## src/rtl/spi_burst_ctrl.sv

```systemverilog
// Burst controller in front of a byte-level SPI master: TX/RX byte FIFOs plus
// slave-select setup, hold and inter-burst idle sequencing.
module spi_burst_ctrl #(
    parameter int AW       = 4,
    parameter int SS_SETUP = 4,
    parameter int SS_HOLD  = 4,
    parameter int SS_IDLE  = 8
) (
    input  logic       clk_i,
    input  logic       rst_i,
    input  logic       cmd_valid_i,
    output logic       cmd_ready_o,
    input  logic [7:0] cmd_len_i,
    input  logic       tx_wr_i,
    input  logic [7:0] tx_data_i,
    output logic       tx_full_o,
    output logic       tx_ovf_o,
    input  logic       rx_rd_i,
    output logic [7:0] rx_data_o,
    output logic       rx_empty_o,
    output logic [7:0] spi_din_o,
    output logic       spi_start_o,
    input  logic       spi_done_tick_i,
    input  logic [7:0] spi_dout_i,
    output logic       ss_n_o,
    output logic       busy_o
);
    localparam int            DEPTH    = 2 ** AW;
    localparam logic [AW-1:0] PTR_ONE  = AW'(1);
    localparam logic [AW:0]   CNT_ONE  = (AW+1)'(1);
    localparam logic [AW:0]   CNT_FULL = (AW+1)'(DEPTH);
    localparam logic [7:0]    SETUP_LD = 8'(SS_SETUP - 1);
    localparam logic [7:0]    HOLD_LD  = 8'(SS_HOLD - 1);
    localparam logic [7:0]    IDLE_LD  = 8'(SS_IDLE - 1);

    typedef enum logic [2:0] {S_IDLE, S_SETUP, S_LOAD, S_XFER, S_HOLD, S_GAP} state_t;

    state_t          state_q, state_d;
    logic [7:0]      cnt_q, cnt_d;
    logic [8:0]      rem_q, rem_d;
    logic            ss_n_q, ss_n_d;
    logic            start_q, start_d;
    logic [7:0]      din_q, din_d;

    logic [7:0]      tx_mem [DEPTH];
    logic [AW-1:0]   tx_wr_ptr_q, tx_wr_ptr_d, tx_rd_ptr_q, tx_rd_ptr_d;
    logic [AW:0]     tx_count_q, tx_count_d;
    logic            tx_full_q, tx_full_d, tx_ovf_q, tx_ovf_d;

    logic [7:0]      rx_mem [DEPTH];
    logic [AW-1:0]   rx_wr_ptr_q, rx_wr_ptr_d, rx_rd_ptr_q, rx_rd_ptr_d;
    logic [AW:0]     rx_count_q, rx_count_d;
    logic            rx_empty_q, rx_empty_d;
    logic [7:0]      rx_head_q, rx_head_d;

    logic            load_go, tx_push, tx_pop, rx_push, rx_pop;

    // RX space is checked here so the push at done time always has a free slot.
    assign load_go = (state_q == S_LOAD) && (tx_count_q != '0) && (rx_count_q != CNT_FULL);
    assign tx_pop  = load_go;
    assign tx_push = tx_wr_i && (!tx_full_q || tx_pop);
    assign rx_push = (state_q == S_XFER) && spi_done_tick_i;
    assign rx_pop  = rx_rd_i && !rx_empty_q;

    always_ff @(posedge clk_i or negedge rst_i) begin
        if (!rst_i) begin
            state_q     <= S_IDLE;
            cnt_q       <= '0;
            rem_q       <= '0;
            ss_n_q      <= 1'b1;
            start_q     <= 1'b0;
            din_q       <= '0;
            tx_wr_ptr_q <= '0;
            tx_rd_ptr_q <= '0;
            tx_count_q  <= '0;
            tx_full_q   <= 1'b0;
            tx_ovf_q    <= 1'b0;
            rx_wr_ptr_q <= '0;
            rx_rd_ptr_q <= '0;
            rx_count_q  <= '0;
            rx_empty_q  <= 1'b1;
            rx_head_q   <= '0;
        end else begin
            state_q     <= state_d;
            cnt_q       <= cnt_d;
            rem_q       <= rem_d;
            ss_n_q      <= ss_n_d;
            start_q     <= start_d;
            din_q       <= din_d;
            tx_wr_ptr_q <= tx_wr_ptr_d;
            tx_rd_ptr_q <= tx_rd_ptr_d;
            tx_count_q  <= tx_count_d;
            tx_full_q   <= tx_full_d;
            tx_ovf_q    <= tx_ovf_d;
            rx_wr_ptr_q <= rx_wr_ptr_d;
            rx_rd_ptr_q <= rx_rd_ptr_d;
            rx_count_q  <= rx_count_d;
            rx_empty_q  <= rx_empty_d;
            rx_head_q   <= rx_head_d;
        end
    end

    always_ff @(posedge clk_i) begin
        if (tx_push) tx_mem[tx_wr_ptr_q] <= tx_data_i;
        if (rx_push) rx_mem[rx_wr_ptr_q] <= spi_dout_i;
    end

    // The LOAD cycle supplies the last setup cycle, so SETUP exits one count early.
    always_comb begin
        state_d = state_q;
        cnt_d   = cnt_q;
        rem_d   = rem_q;
        unique case (state_q)
            S_IDLE: if (cmd_valid_i) begin
                rem_d   = {1'b0, cmd_len_i} + 9'd1;
                cnt_d   = SETUP_LD;
                state_d = (SS_SETUP > 1) ? S_SETUP : S_LOAD;
            end
            S_SETUP: begin
                cnt_d = cnt_q - 8'd1;
                if (cnt_q <= 8'd1) begin
                    cnt_d   = '0;
                    state_d = S_LOAD;
                end
            end
            S_LOAD: if (load_go) state_d = S_XFER;
            S_XFER: if (spi_done_tick_i) begin
                rem_d = rem_q - 9'd1;
                if (rem_q == 9'd1) begin
                    cnt_d   = HOLD_LD;
                    state_d = S_HOLD;
                end else begin
                    state_d = S_LOAD;
                end
            end
            S_HOLD: begin
                cnt_d = cnt_q - 8'd1;
                if (cnt_q == 8'd0) begin
                    cnt_d   = IDLE_LD;
                    state_d = S_GAP;
                end
            end
            S_GAP: begin
                cnt_d = cnt_q - 8'd1;
                if (cnt_q == 8'd0) begin
                    cnt_d   = '0;
                    state_d = S_IDLE;
                end
            end
            default: state_d = S_IDLE;
        endcase
    end

    always_comb begin
        ss_n_d  = ss_n_q;
        start_d = 1'b0;
        din_d   = din_q;
        case (state_q)
            S_IDLE: if (cmd_valid_i) ss_n_d = 1'b0;
            S_LOAD: if (load_go) begin
                start_d = 1'b1;
                din_d   = tx_mem[tx_rd_ptr_q];
            end
            S_HOLD: if (cnt_q == 8'd0) ss_n_d = 1'b1;
            default: ;
        endcase
    end

    always_comb begin
        tx_wr_ptr_d = tx_push ? tx_wr_ptr_q + PTR_ONE : tx_wr_ptr_q;
        tx_rd_ptr_d = tx_pop  ? tx_rd_ptr_q + PTR_ONE : tx_rd_ptr_q;
        case ({tx_push, tx_pop})
            2'b10:   tx_count_d = tx_count_q + CNT_ONE;
            2'b01:   tx_count_d = tx_count_q - CNT_ONE;
            default: tx_count_d = tx_count_q;
        endcase
        tx_full_d = (tx_count_d == CNT_FULL);
        tx_ovf_d  = tx_ovf_q | (tx_wr_i & ~tx_push);

        rx_wr_ptr_d = rx_push ? rx_wr_ptr_q + PTR_ONE : rx_wr_ptr_q;
        rx_rd_ptr_d = rx_pop  ? rx_rd_ptr_q + PTR_ONE : rx_rd_ptr_q;
        case ({rx_push, rx_pop})
            2'b10:   rx_count_d = rx_count_q + CNT_ONE;
            2'b01:   rx_count_d = rx_count_q - CNT_ONE;
            default: rx_count_d = rx_count_q;
        endcase
        rx_empty_d = (rx_count_d == '0);
        // Show-ahead head register; bypass when the new head is the byte being pushed.
        if (rx_count_d == '0)
            rx_head_d = rx_head_q;
        else if (rx_push && (rx_wr_ptr_q == rx_rd_ptr_d))
            rx_head_d = spi_dout_i;
        else
            rx_head_d = rx_mem[rx_rd_ptr_d];
    end

    assign cmd_ready_o = (state_q == S_IDLE);
    assign busy_o      = (state_q != S_IDLE);
    assign ss_n_o      = ss_n_q;
    assign spi_start_o = start_q;
    assign spi_din_o   = din_q;
    assign tx_full_o   = tx_full_q;
    assign tx_ovf_o    = tx_ovf_q;
    assign rx_empty_o  = rx_empty_q;
    assign rx_data_o   = rx_head_q;
endmodule

```

## config.mk

```make
export PLATFORM = ihp-sg13g2
export DESIGN_NAME = spi_burst_ctrl
export DESIGN_NICKNAME = d
export VERILOG_FILES = /design/src/rtl/spi_burst_ctrl.sv
export SDC_FILE = /design/constraint.sdc
export NUM_CORES = 1
export LEC_CHECK = 0
export ABC_AREA = 1
export BUFFER_PORTS_ARGS = -buffer_cell sg13g2_buf_4
export CAP_MARGIN = 10
export CORE_MARGIN = 25
export CORE_UTILIZATION = 36
export DETAILED_ROUTE_END_ITERATION = 6
export PLACE_DENSITY = 0.55
export RECOVER_POWER = 100
export SLEW_MARGIN = 20
export SYNTH_ARGS = -nofsm -noshare
export SYNTH_HDL_FRONTEND = slang
export SYNTH_SLANG_ARGS = --single-unit
```

## constraint.sdc

```tcl
create_clock -name clk_i -period 1.9 [get_ports clk_i]
set_clock_uncertainty 0.1 [all_clocks]
set_input_delay 0.19 -clock clk_i [delete_from_list [all_inputs] [get_ports clk_i]]
set_output_delay 0.19 -clock clk_i [all_outputs]
set_load 0.05 [all_outputs]
```

==> impl_metrics.env, run 1 <==
export IMPL_crit_path_end_kind="flop"
export IMPL_period_share=0.930
export IMPL_initial_core_util=0.366
export IMPL_crit_fanout=8
export IMPL_port_buffer_count=52
export IMPL_multi_input_area_um2=11500
export IMPL_drt_total_wl_um=61400
export IMPL_cts_sinks=323
export IMPL_min_period_ns=1.77
export IMPL_hold_viol=0
export IMPL_clock_path_buffers=3
export IMPL_leakage_nw=2930
export IMPL_grt_overflow=0
export IMPL_slew_headroom=0.864
export IMPL_yosys_top_cells_area="dfrbpq_1, nand2_1, o21ai_1, nand3_1, nand2b_1"
export IMPL_wl_metal4_um=1120
export IMPL_hold_class="input port to flop"
export IMPL_dieHeight_um=334
export IMPL_crit_required_ns=1.95
export IMPL_die_area_um2=112000
export IMPL_setup_tns_ns=0
export IMPL_place_ws_ns=-0.0815
export IMPL_synth_top_cell_area_share=0.545
export IMPL_grtUsageTotal=0.0714
export IMPL_synthToLayoutAreaGrowth_pct=21.7
export IMPL_final_antenna_net_count=0
export IMPL_synth_largest_area_cell="dfrbpq_1"
export IMPL_regArea_um2=15800
export IMPL_critPathKind="flop to flop"
export IMPL_synthCells=1880
export IMPL_netlist_cell_type_count=31
export IMPL_fmax_mhz=566
export IMPL_nets=2391
export IMPL_cts_reportedPaths_clkPinSlew_ns=0.03
export IMPL_yosysSeqAreaShare=0.545
export IMPL_drt_iter0_markers=668
export IMPL_drv_fanout=0
export IMPL_dp_hpwl_um=47200
export IMPL_drc_errors=0
export IMPL_powerDensity_nw_per_um2=786
export IMPL_firstDrtPassIters=5
export IMPL_nWellTaps=0
export IMPL_grt_max_degree=9
export IMPL_core_um2=79200
export IMPL_wl_per_cell_um=25.9
export IMPL_antenna_cells=0
export IMPL_ir_drop_uv=14500
export IMPL_routabilityCongestion=0.471
export IMPL_grt_pass1_vias=13749
export IMPL_htreeDepth=3
export IMPL_synth_seq_cells=323
export IMPL_viasPerCell=5.76
export IMPL_cts_tree="built"
export IMPL_clock_latency_ns=0.28
export IMPL_setup_viol=0
export IMPL_dp_cells=2284
export IMPL_maxCapViolations=0
export IMPL_wl_metal3_um=27900
export IMPL_yosys_warnings=1
export IMPL_antenna_found_initial=0
export IMPL_crit_arrival_ns=1.82
export IMPL_rsz0062_at_grt="true"
export IMPL_drive_above_1_share=0.0820
export IMPL_vias=13635
export IMPL_clock_root_buffer="buf_16"
export IMPL_ios=53
export IMPL_rows=74
export IMPL_nFillCells=4842
export IMPL_startpoint_type="flop"
export IMPL_fin_cells=2367
export IMPL_syn_area_um2=29000
export IMPL_grt_pass1_wl_um=94200
export IMPL_cts_buffers=50
export IMPL_metal2Wirelength_um=32300
export IMPL_fin_ws_ns=0.133
export IMPL_dieWidth_um=334
export IMPL_status="finished clean"
export IMPL_holdWs_ns=0.0279
export IMPL_finalMaxSlewViolations=0
export IMPL_final_core_util=0.446
export IMPL_worst_pin_slew_ns=0.342
export IMPL_syn_avg_cell_area_um2=15.4
export IMPL_synth_ff_type="dfrbpq_1"
path summary, 6_finish.rpt:
path	start	endpoint	slack, ns	cells after the start
min in group asynchronous	rst_i	tx_count_q[0]	0.57	2
worst min-delay path	tx_data_i[5]	tx_mem[0][5]	0.03	3
worst max register to register	state_q[1]	rx_mem[1][0]	0.13	9
worst max-delay path	state_q[1]	rx_mem[1][0]	0.13	9
worst min register to register	cnt_q[7]	cnt_q[7]	0.17	2
max in group asynchronous	rst_i	cnt_q[0]	0.57	4
kinds of logic (layout without fill, tap and decap cells):
kind of cell | Yosys count | in the layout | synth area share
and+or+nand+nor | 866 | 866 | 0.249
AOI/OAI and AO/OA | 406 | 406 | 0.132
DFF | 323 | 323 | 0.545
buffers and inverters | 257 | 489 | 0.0604
xor gates and xnor gates | 27 | 27 | 0.0135
other | 1 | 256 | 0.000250
synth_stat cells, types with 2 or more instances:
cell and n:
nand3_1 225, inv_2 2, nor2b_1 8, and2_1 2, o21ai_1 313, buf_1 118, nand2_1 398, nand2b_1 103
a221oi_1 13, nand4_1 3, buf_2 16, a21oi_1 56, nor3_1 7, nor2_1 59, dfrbpq_1 323, nand3b_1 40
xor2_1 6, a22oi_1 11, inv_1 113, a21oi_2 3, a21o_1 10, buf_4 6, nor4_1 4, nor2_2 4
xnor2_1 21, nand2_2 11
flip-flops by register name (all words and copies together), names as in the netlist:
name / count
cnt_q: 8
rx_data_o: 8
state_q: 3
rx_mem: 128
tx_count_q: 5
rem_q: 9
rx_wr_ptr_q: 4
spi_din_o: 8
rx_empty_o: 1
tx_full_o: 1
tx_rd_ptr_q: 4
ss_n_o: 1
tx_wr_ptr_q: 4
spi_start_o: 1
tx_ovf_o: 1
rx_rd_ptr_q: 4
tx_mem: 128
rx_count_q: 5
worst max-delay path, stage by stage (launching register included):
cell and delay (ns):
dfrbpq_1 0.23, nand2_2 0.08, nor2_2 0.07, nand2_2 0.10, inv_1 0.07, buf_1 0.18
buf_1 0.16, nand3_1 0.30, buf_1 0.22, o21ai_1 0.12
cell usage in the layout (no fill, tap or decap), types with 2 or more instances in the layout:
cell / instances
nand2_1: 391
dfrbpq_1: 322
o21ai_1: 313
tiehi: 256
nand3_1: 225
buf_1: 209
inv_1: 111
nand2b_1: 103
nor2_1: 58
buf_16: 58
buf_4: 57
a21oi_1: 55
nand3b_1: 40
buf_2: 39
xnor2_1: 21
nand2_2: 18
a221oi_1: 13
a22oi_1: 11
a21o_1: 10
nor2b_1: 7
nor3_1: 7
xor2_1: 6
nor2_2: 5
dlygate4sd3_1: 5
buf_8: 5
a21oi_2: 4
nor4_1: 4
inv_2: 4
nand4_1: 3
and2_1: 2
power breakdown:
group          internal (mW)  switching, mW  total [mW]
registers               12.4          0.921        13.3
logic                   2.99           4.88        7.87
clock network           4.43           2.14        6.58
area by class of cell:
cell class                 count  area share
inverter                     116      0.0182
timing repair buffer         315      0.0820
multi-input combinational   1299       0.325
sequential                   323       0.448
clock buffer                  58      0.0745
tie                          256      0.0526
through the flow:
stage	area, um^2	power, mW
final	35300	27.8
after global routing	35300	29.4
after CTS	35200	27.9
after detailed placement	32500	21.2
after global placement	32500	21.1
after floorplan	30900	18.5
routing by layer:
layer,share of wire,GRT usage
Metal3,0.45,0.119
Metal2,0.53,0.171
Metal4,0.018,0.000228
Metal5,0.00063,0
what timing repair did:
| item | 4_1_cts | 5_1_grt |
|---|---|---|
| endpoints found under the setup margin | 7 | 121 |
| hold endpoints to repair | 9 | 0 |
| hold buffers | 5 | 0 |
| gates resized for setup | 0 | 25 |
| gates cloned | 0 | 0 |
| setup buffers | 3 | 17 |
| pin swaps | 1 | 8 |
No activity file was read; power rests on OpenSTA's default activity.
==> run 2: changes to the inputs <==
--- a/config.mk
+++ b/config.mk
@@ -5,13 +5,13 @@
 export SDC_FILE = /design/constraint.sdc
 export NUM_CORES = 1
 export LEC_CHECK = 0
-export ABC_AREA = 1
+export ABC_AREA = 0
 export BUFFER_PORTS_ARGS = -buffer_cell sg13g2_buf_4
 export CAP_MARGIN = 10
 export CORE_MARGIN = 25
 export CORE_UTILIZATION = 36
 export DETAILED_ROUTE_END_ITERATION = 6
-export PLACE_DENSITY = 0.55
+export PLACE_DENSITY_LB_ADDON = 0.05
 export RECOVER_POWER = 100
 export SLEW_MARGIN = 20
 export SYNTH_ARGS = -nofsm -noshare
==> impl_metrics.env, run 2 <==
export IMPL_slew_headroom=0.789
export IMPL_nets=1878
export IMPL_mostFrequentLayoutCells="dfrbpq_1, mux2_1, tiehi"
export IMPL_firstDrtPassIters=5
export IMPL_yosys_warnings=1
export IMPL_synthToLayoutAreaGrowth_pct=15.4
export IMPL_vias=11639
export IMPL_crit_end="rx_data_o[4]"
export IMPL_nFillCells=5090
export IMPL_hold_viol=0
export IMPL_use_metal3=0.128
export IMPL_drv_fanout=0
export IMPL_synth_ff_type="dfrbpq_1"
export IMPL_powerDensity_nw_per_um2=840
export IMPL_hold_class="input port to flop"
export IMPL_drt_total_wl_um=62500
export IMPL_maxCapViolations=0
export IMPL_antenna_found_initial=0
export IMPL_setup_viol=0
export IMPL_clock_latency_ns=0.28
export IMPL_dp_hpwl_um=47000
export IMPL_port_buffer_count=52
export IMPL_final_antenna_net_count=0
export IMPL_syn_avg_cell_area_um2=21.5
export IMPL_metal4_usage=0.000250
export IMPL_reg_largest_list="rx_mem x128, tx_mem x128, rem_q x9"
export IMPL_crit_fanout=8
export IMPL_synthCells=1463
export IMPL_leakage_nw=3320
export IMPL_grt_pass1_wl_um=94700
export IMPL_grt_overflow=0
export IMPL_fin_cells=1854
export IMPL_wl_per_cell_um=33.7
export IMPL_seqPwrFrac=0.491
export IMPL_r2r_end="rx_data_o[4]"
export IMPL_finalMaxSlewViolations=0
export IMPL_r2r_start="state_q[1]"
export IMPL_power_frac_clock=0.218
export IMPL_syn_area_um2=31400
export IMPL_place_ws_ns=0.0470
export IMPL_drt_iter0_markers=513
export IMPL_cts_sinks=323
export IMPL_period_share=0.942
export IMPL_netlist_cell_type_count=39
export IMPL_rr_worst_depth=7
export IMPL_routabilityCongestion=0.460
export IMPL_drive_above_1_share=0.0885
export IMPL_fmax_mhz=559
export IMPL_grt_max_degree=9
export IMPL_grtUsageTotal=0.0690
export IMPL_fin_ws_ns=0.111
export IMPL_crit_arrival_ns=1.84
export IMPL_core_um2=85800
export IMPL_drc_errors=0
export IMPL_htreeDepth=3
export IMPL_crit_required_ns=1.95
export IMPL_clock_root_buffer="buf_16"
export IMPL_metal2_usage=0.148
export IMPL_status="finished clean"
export IMPL_p_sw_mw=7.87
export IMPL_top_usage_layer="Metal2"
export IMPL_rows=77
export IMPL_p_int_mw=22.6
export IMPL_ff2ff_setup_slack_ns=0.11
export IMPL_dp_cells=1780
export IMPL_antenna_cells=0
export IMPL_crit_path_end_kind="flop"
export IMPL_critPathKind="flop to flop"
export IMPL_clock_path_buffers=3
export IMPL_die_area_um2=119000
export IMPL_ys_top_cells_by_count="dfrbpq_1, mux2_1, a22oi_1"
export IMPL_ir_drop_uv=18000
export IMPL_viasPerCell=6.28
export IMPL_ios=53
export IMPL_synth_top_cell_area_share=0.504
export IMPL_grt_pass1_vias=12662
export IMPL_nWellTaps=0
export IMPL_combPwrFrac=0.291
export IMPL_min_period_ns=1.79
export IMPL_cts_tree="built"
export IMPL_dieWidth_um=345
export IMPL_cts_reportedPaths_clkPinSlew_ns=0.03
export IMPL_synth_most_common_cell="dfrbpq_1"
export IMPL_worst_pin_slew_ns=0.528
export IMPL_yosys_top_cells_area="dfrbpq_1, mux2_1, mux4_1, a22oi_1, o21ai_1"
export IMPL_layout_commonest_cell="dfrbpq_1"
export IMPL_cts_buffers=50
export IMPL_initial_core_util=0.366
export IMPL_synth_seq_cells=323
export IMPL_cp_startpoint="state_q[1]"
export IMPL_dieHeight_um=345
export IMPL_startpoint_type="flop"
export IMPL_synth_largest_area_cell="dfrbpq_1"
export IMPL_setup_tns_ns=0
export IMPL_yosysSeqAreaShare=0.504
export IMPL_swShare=0.258
## run 2: cell types whose count changed in the layout (fill, tap and decap cells not counted), moves of 60 or more
cell / previous run / this run
nand2b_1: 103 / 43
inv_1: 111 / 40
nand3_1: 225 / 40
mux4_1: 0 / 64
nand2_1: 391 / 33
o21ai_1: 313 / 87
mux2_1: 0 / 258
a22oi_1: 11 / 90
## run 2: cells by family after synthesis
family          Yosys count  share of synthesized area
simple gates            294                     0.0896
buf+inv                 227                     0.0759
mux                     329                      0.231
other cells               1                   0.000231
compound gates          256                     0.0845
flops                   323                      0.504
xor+xnor                 33                     0.0152
## run 2: what timing repair did
item / in CTS / in global routing
gates resized for setup: 0 / 12
hold buffers: 13 / 0
setup buffers: 0 / 3
endpoints found under the hold margin: 32 / 0
endpoints found under the setup margin: 0 / 59
## run 2: worst min-delay path by stage
stage | cells past startpoint | to | slack, ns | from
finish | 2 | rx_mem[2][7] | 0.05 | spi_dout_i[7]
global route | 2 | rx_mem[3][7] | 0.01 | spi_dout_i[7]
CTS | 1 | rx_count_q[2] | 0.0004 | rst_i
detailed placement | 1 | cnt_q[7] | 0.17 | cnt_q[7]
global placement | 1 | cnt_q[7] | 0.17 | cnt_q[7]
floorplan | 1 | cnt_q[7] | 0.16 | cnt_q[7]
## run 2: per-layer routing
metal | vias up | part of all wire | wire length [um]
Metal4 | 8 | 0.010 | 629
Metal3 | 114 | 0.51 | 32100
Metal5 | - | 0.0054 | 339
Metal1 | 6140 | - | -
Metal2 | 5377 | 0.47 | 29400
## run 2: cell type report
type | instances | area [um^2] | share of cell area
clock buffer | 58 | 2630 | 0.0726
inverter | 41 | 225 | 0.00621
multi-input combinational | 912 | 13200 | 0.364
sequential | 323 | 15800 | 0.436
tie | 256 | 1860 | 0.0512
timing repair buffer | 264 | 2510 | 0.0691
## run 2: power by group through the flow
stage | Clock, mW | Sequential [mW] | Combinational, mW
floorplan | 0 | 14.6 | 7.24
global placement | 0 | 15.0 | 8.96
detailed placement | 0 | 15.1 | 9.00
CTS | 6.73 | 15.0 | 9.08
global route | 6.98 | 15.3 | 9.74
finish | 6.63 | 15.0 | 8.87
## run 2: through the flow
stage	cell area [um^2]	utilization	hold WS (ns)	total power [mW]
floorplan	33300	-	0.155	21.8
global placement	33600	0.391	0.173	24.0
detailed placement	33600	0.391	0.174	24.1
CTS	36400	0.424	0.000387	30.8
global route	36300	0.423	0.00990	32.0
finish	36300	0.423	0.0473	30.4
## run 2: worst max-delay path, cell delays in order (launching register included)
cell and delay (ns):
dfrbpq_1 0.24, nor2b_1 0.30, and3_1 0.21, a22oi_1 0.07
o21ai_1 0.25, and2_1 0.16, buf_1 0.21, a22oi_1 0.12
==> run 3: changes to the inputs <==
--- a/config.mk
+++ b/config.mk
@@ -8,7 +8,6 @@
 export ABC_AREA = 0
 export BUFFER_PORTS_ARGS = -buffer_cell sg13g2_buf_4
 export CAP_MARGIN = 10
-export CORE_MARGIN = 25
 export CORE_UTILIZATION = 36
 export DETAILED_ROUTE_END_ITERATION = 6
 export PLACE_DENSITY_LB_ADDON = 0.05
==> impl_metrics.env, run 3 (synthesis gave the netlist of run 2 again) <==
export IMPL_status="finished clean"
export IMPL_fmax_mhz=568
export IMPL_powerDensity_nw_per_um2=840
export IMPL_maxCapViolations=0
export IMPL_place_ws_ns=0.0341
export IMPL_die_area_um2=109000
export IMPL_fin_ws_ns=0.140
export IMPL_core_um2=85900
export IMPL_grt_pass1_vias=12472
export IMPL_nets=1884
export IMPL_crit_arrival_ns=1.81
export IMPL_combPwrFrac=0.291
export IMPL_hold_class="input port to flop"
export IMPL_power_frac_clock=0.218
export IMPL_ir_drop_uv=12500
export IMPL_clock_root_buffer="buf_16"
export IMPL_rows=77
export IMPL_seqPwrFrac=0.491
export IMPL_power_mw=30.5
export IMPL_dieWidth_um=330
export IMPL_grt_max_degree=9
export IMPL_dp_hpwl_um=45800
export IMPL_startpoint_type="flop"
export IMPL_cts_sinks=323
export IMPL_drc_errors=0
export IMPL_finalMaxSlewViolations=0
export IMPL_layout_commonest_cell="dfrbpq_1"
export IMPL_cts_buffers=50
export IMPL_clock_latency_ns=0.28
export IMPL_ios=53
export IMPL_dieHeight_um=330
export IMPL_swShare=0.259
export IMPL_grt_overflow=0
export IMPL_worst_pin_slew_ns=0.583
export IMPL_grtUsageTotal=0.0744
export IMPL_period_share=0.926
export IMPL_metal2Wirelength_um=28800
export IMPL_rsz0062_at_grt="true"
export IMPL_port_buffer_count=52
export IMPL_final_antenna_net_count=0
export IMPL_cts_reportedPaths_clkPinSlew_ns=0.03
export IMPL_clock_path_buffers=3
export IMPL_crit_path_end_kind="flop"
export IMPL_regArea_um2=15800
export IMPL_crit_fanout=6
export IMPL_grt_pass1_wl_um=93300
export IMPL_viasPerCell=6.26
export IMPL_reg_largest_list="rx_mem x128, tx_mem x128, rem_q x9"
export IMPL_critPathKind="flop to flop"
export IMPL_top_layer_used="Metal5"
export IMPL_wl_per_cell_um=33.4
export IMPL_crit_required_ns=1.95
export IMPL_htreeDepth=3
export IMPL_initial_core_util=0.366
export IMPL_min_period_ns=1.76
export IMPL_p_int_mw=22.6
export IMPL_cts_tree="built"
export IMPL_routabilityCongestion=0.465
export IMPL_place_area_um2=33700
export IMPL_wl_metal3_um=32800
export IMPL_fin_area_um2=36300
export IMPL_firstDrtPassIters=6
export IMPL_drive_above_1_share=0.0855
export IMPL_multi_input_area_um2=13200
export IMPL_hold_viol=0
export IMPL_drt_iter0_markers=661
export IMPL_setup_viol=0
export IMPL_vias=11648
export IMPL_p_sw_mw=7.89
export IMPL_synthToLayoutAreaGrowth_pct=15.5
export IMPL_antenna_cells=0
export IMPL_drv_fanout=0
export IMPL_leakage_nw=3340
export IMPL_nWellTaps=0
export IMPL_wl_metal4_um=457
export IMPL_antenna_found_initial=0
export IMPL_slew_headroom=0.767
export IMPL_drt_total_wl_um=62100
export IMPL_mostFrequentLayoutCells="dfrbpq_1, mux2_1, tiehi"
export IMPL_nFillCells=5040
==> run 3: cell type report <==
cell class              instances  share of cell area
clock buffers                  58              0.0725
inverters                      41             0.00620
multi-input cells             912               0.363
flip-flops and latches        323               0.436
tie cells                     256              0.0512
repair buffers                270              0.0710
==> run 3: final timing paths <==
kind                               startpoint              to  slack, ns  cells past startpoint
min in group asynchronous               rst_i  tx_wr_ptr_q[1]       0.25                      1
worst max-delay path            rx_count_q[2]   tx_mem[14][1]       0.14                      8
worst max register to register  rx_count_q[2]   tx_mem[14][1]       0.14                      8
worst min-delay path            spi_dout_i[2]    rx_mem[8][2]       0.05                      2
worst min register to register       cnt_q[7]        cnt_q[7]       0.18                      1
max in group asynchronous               rst_i    rx_data_o[5]       0.92                      3
==> run 3: repair_timing <==
action                                  in CTS  in global routing
endpoints found under the setup margin       0                 66
resized for setup                            0                  2
endpoints found under the hold margin       32                  0
setup buffers                                0                  5
hold buffers                                12                  0
==> run 3: metrics by stage <==
stage	TNS (ns)	hold WS [ns]	std cells	util
after floorplan	0	0.155	1718	-
after global placement	0	0.174	1785	0.392
after detailed placement	0	0.174	1785	0.392
after CTS	0	0.00287	1855	0.425
after global routing	-0.00307	0.00906	1860	0.423
final	0	0.0471	1860	0.423
==> run 3: power by group through the flow <==
stage / Sequential [mW] / Clock [mW] / Combinational [mW]
after floorplan: 14.6 / 0 / 7.24
after global placement: 15.1 / 0 / 8.97
after detailed placement: 15.1 / 0 / 8.98
after CTS: 15.0 / 6.73 / 9.06
after global routing: 15.3 / 6.98 / 9.71
final: 15.0 / 6.64 / 8.89
==> run 3: metal layers <==
layer   GRT usage  vias to the layer above
Metal1          -                     6137
Metal2      0.154                     5396
Metal3      0.143                      107
Metal4   0.000698                        8
Metal5          0                        -
==> run 3: worst max-delay path: stages (launching register included) <==
cell	delay (ns)
dfrbpq_1	0.24
nor4_2	0.09
a22oi_1	0.12
a21o_1	0.19
nand3b_1	0.19
buf_1	0.14
nor2_1	0.11
buf_1	0.23
mux2_1	0.21
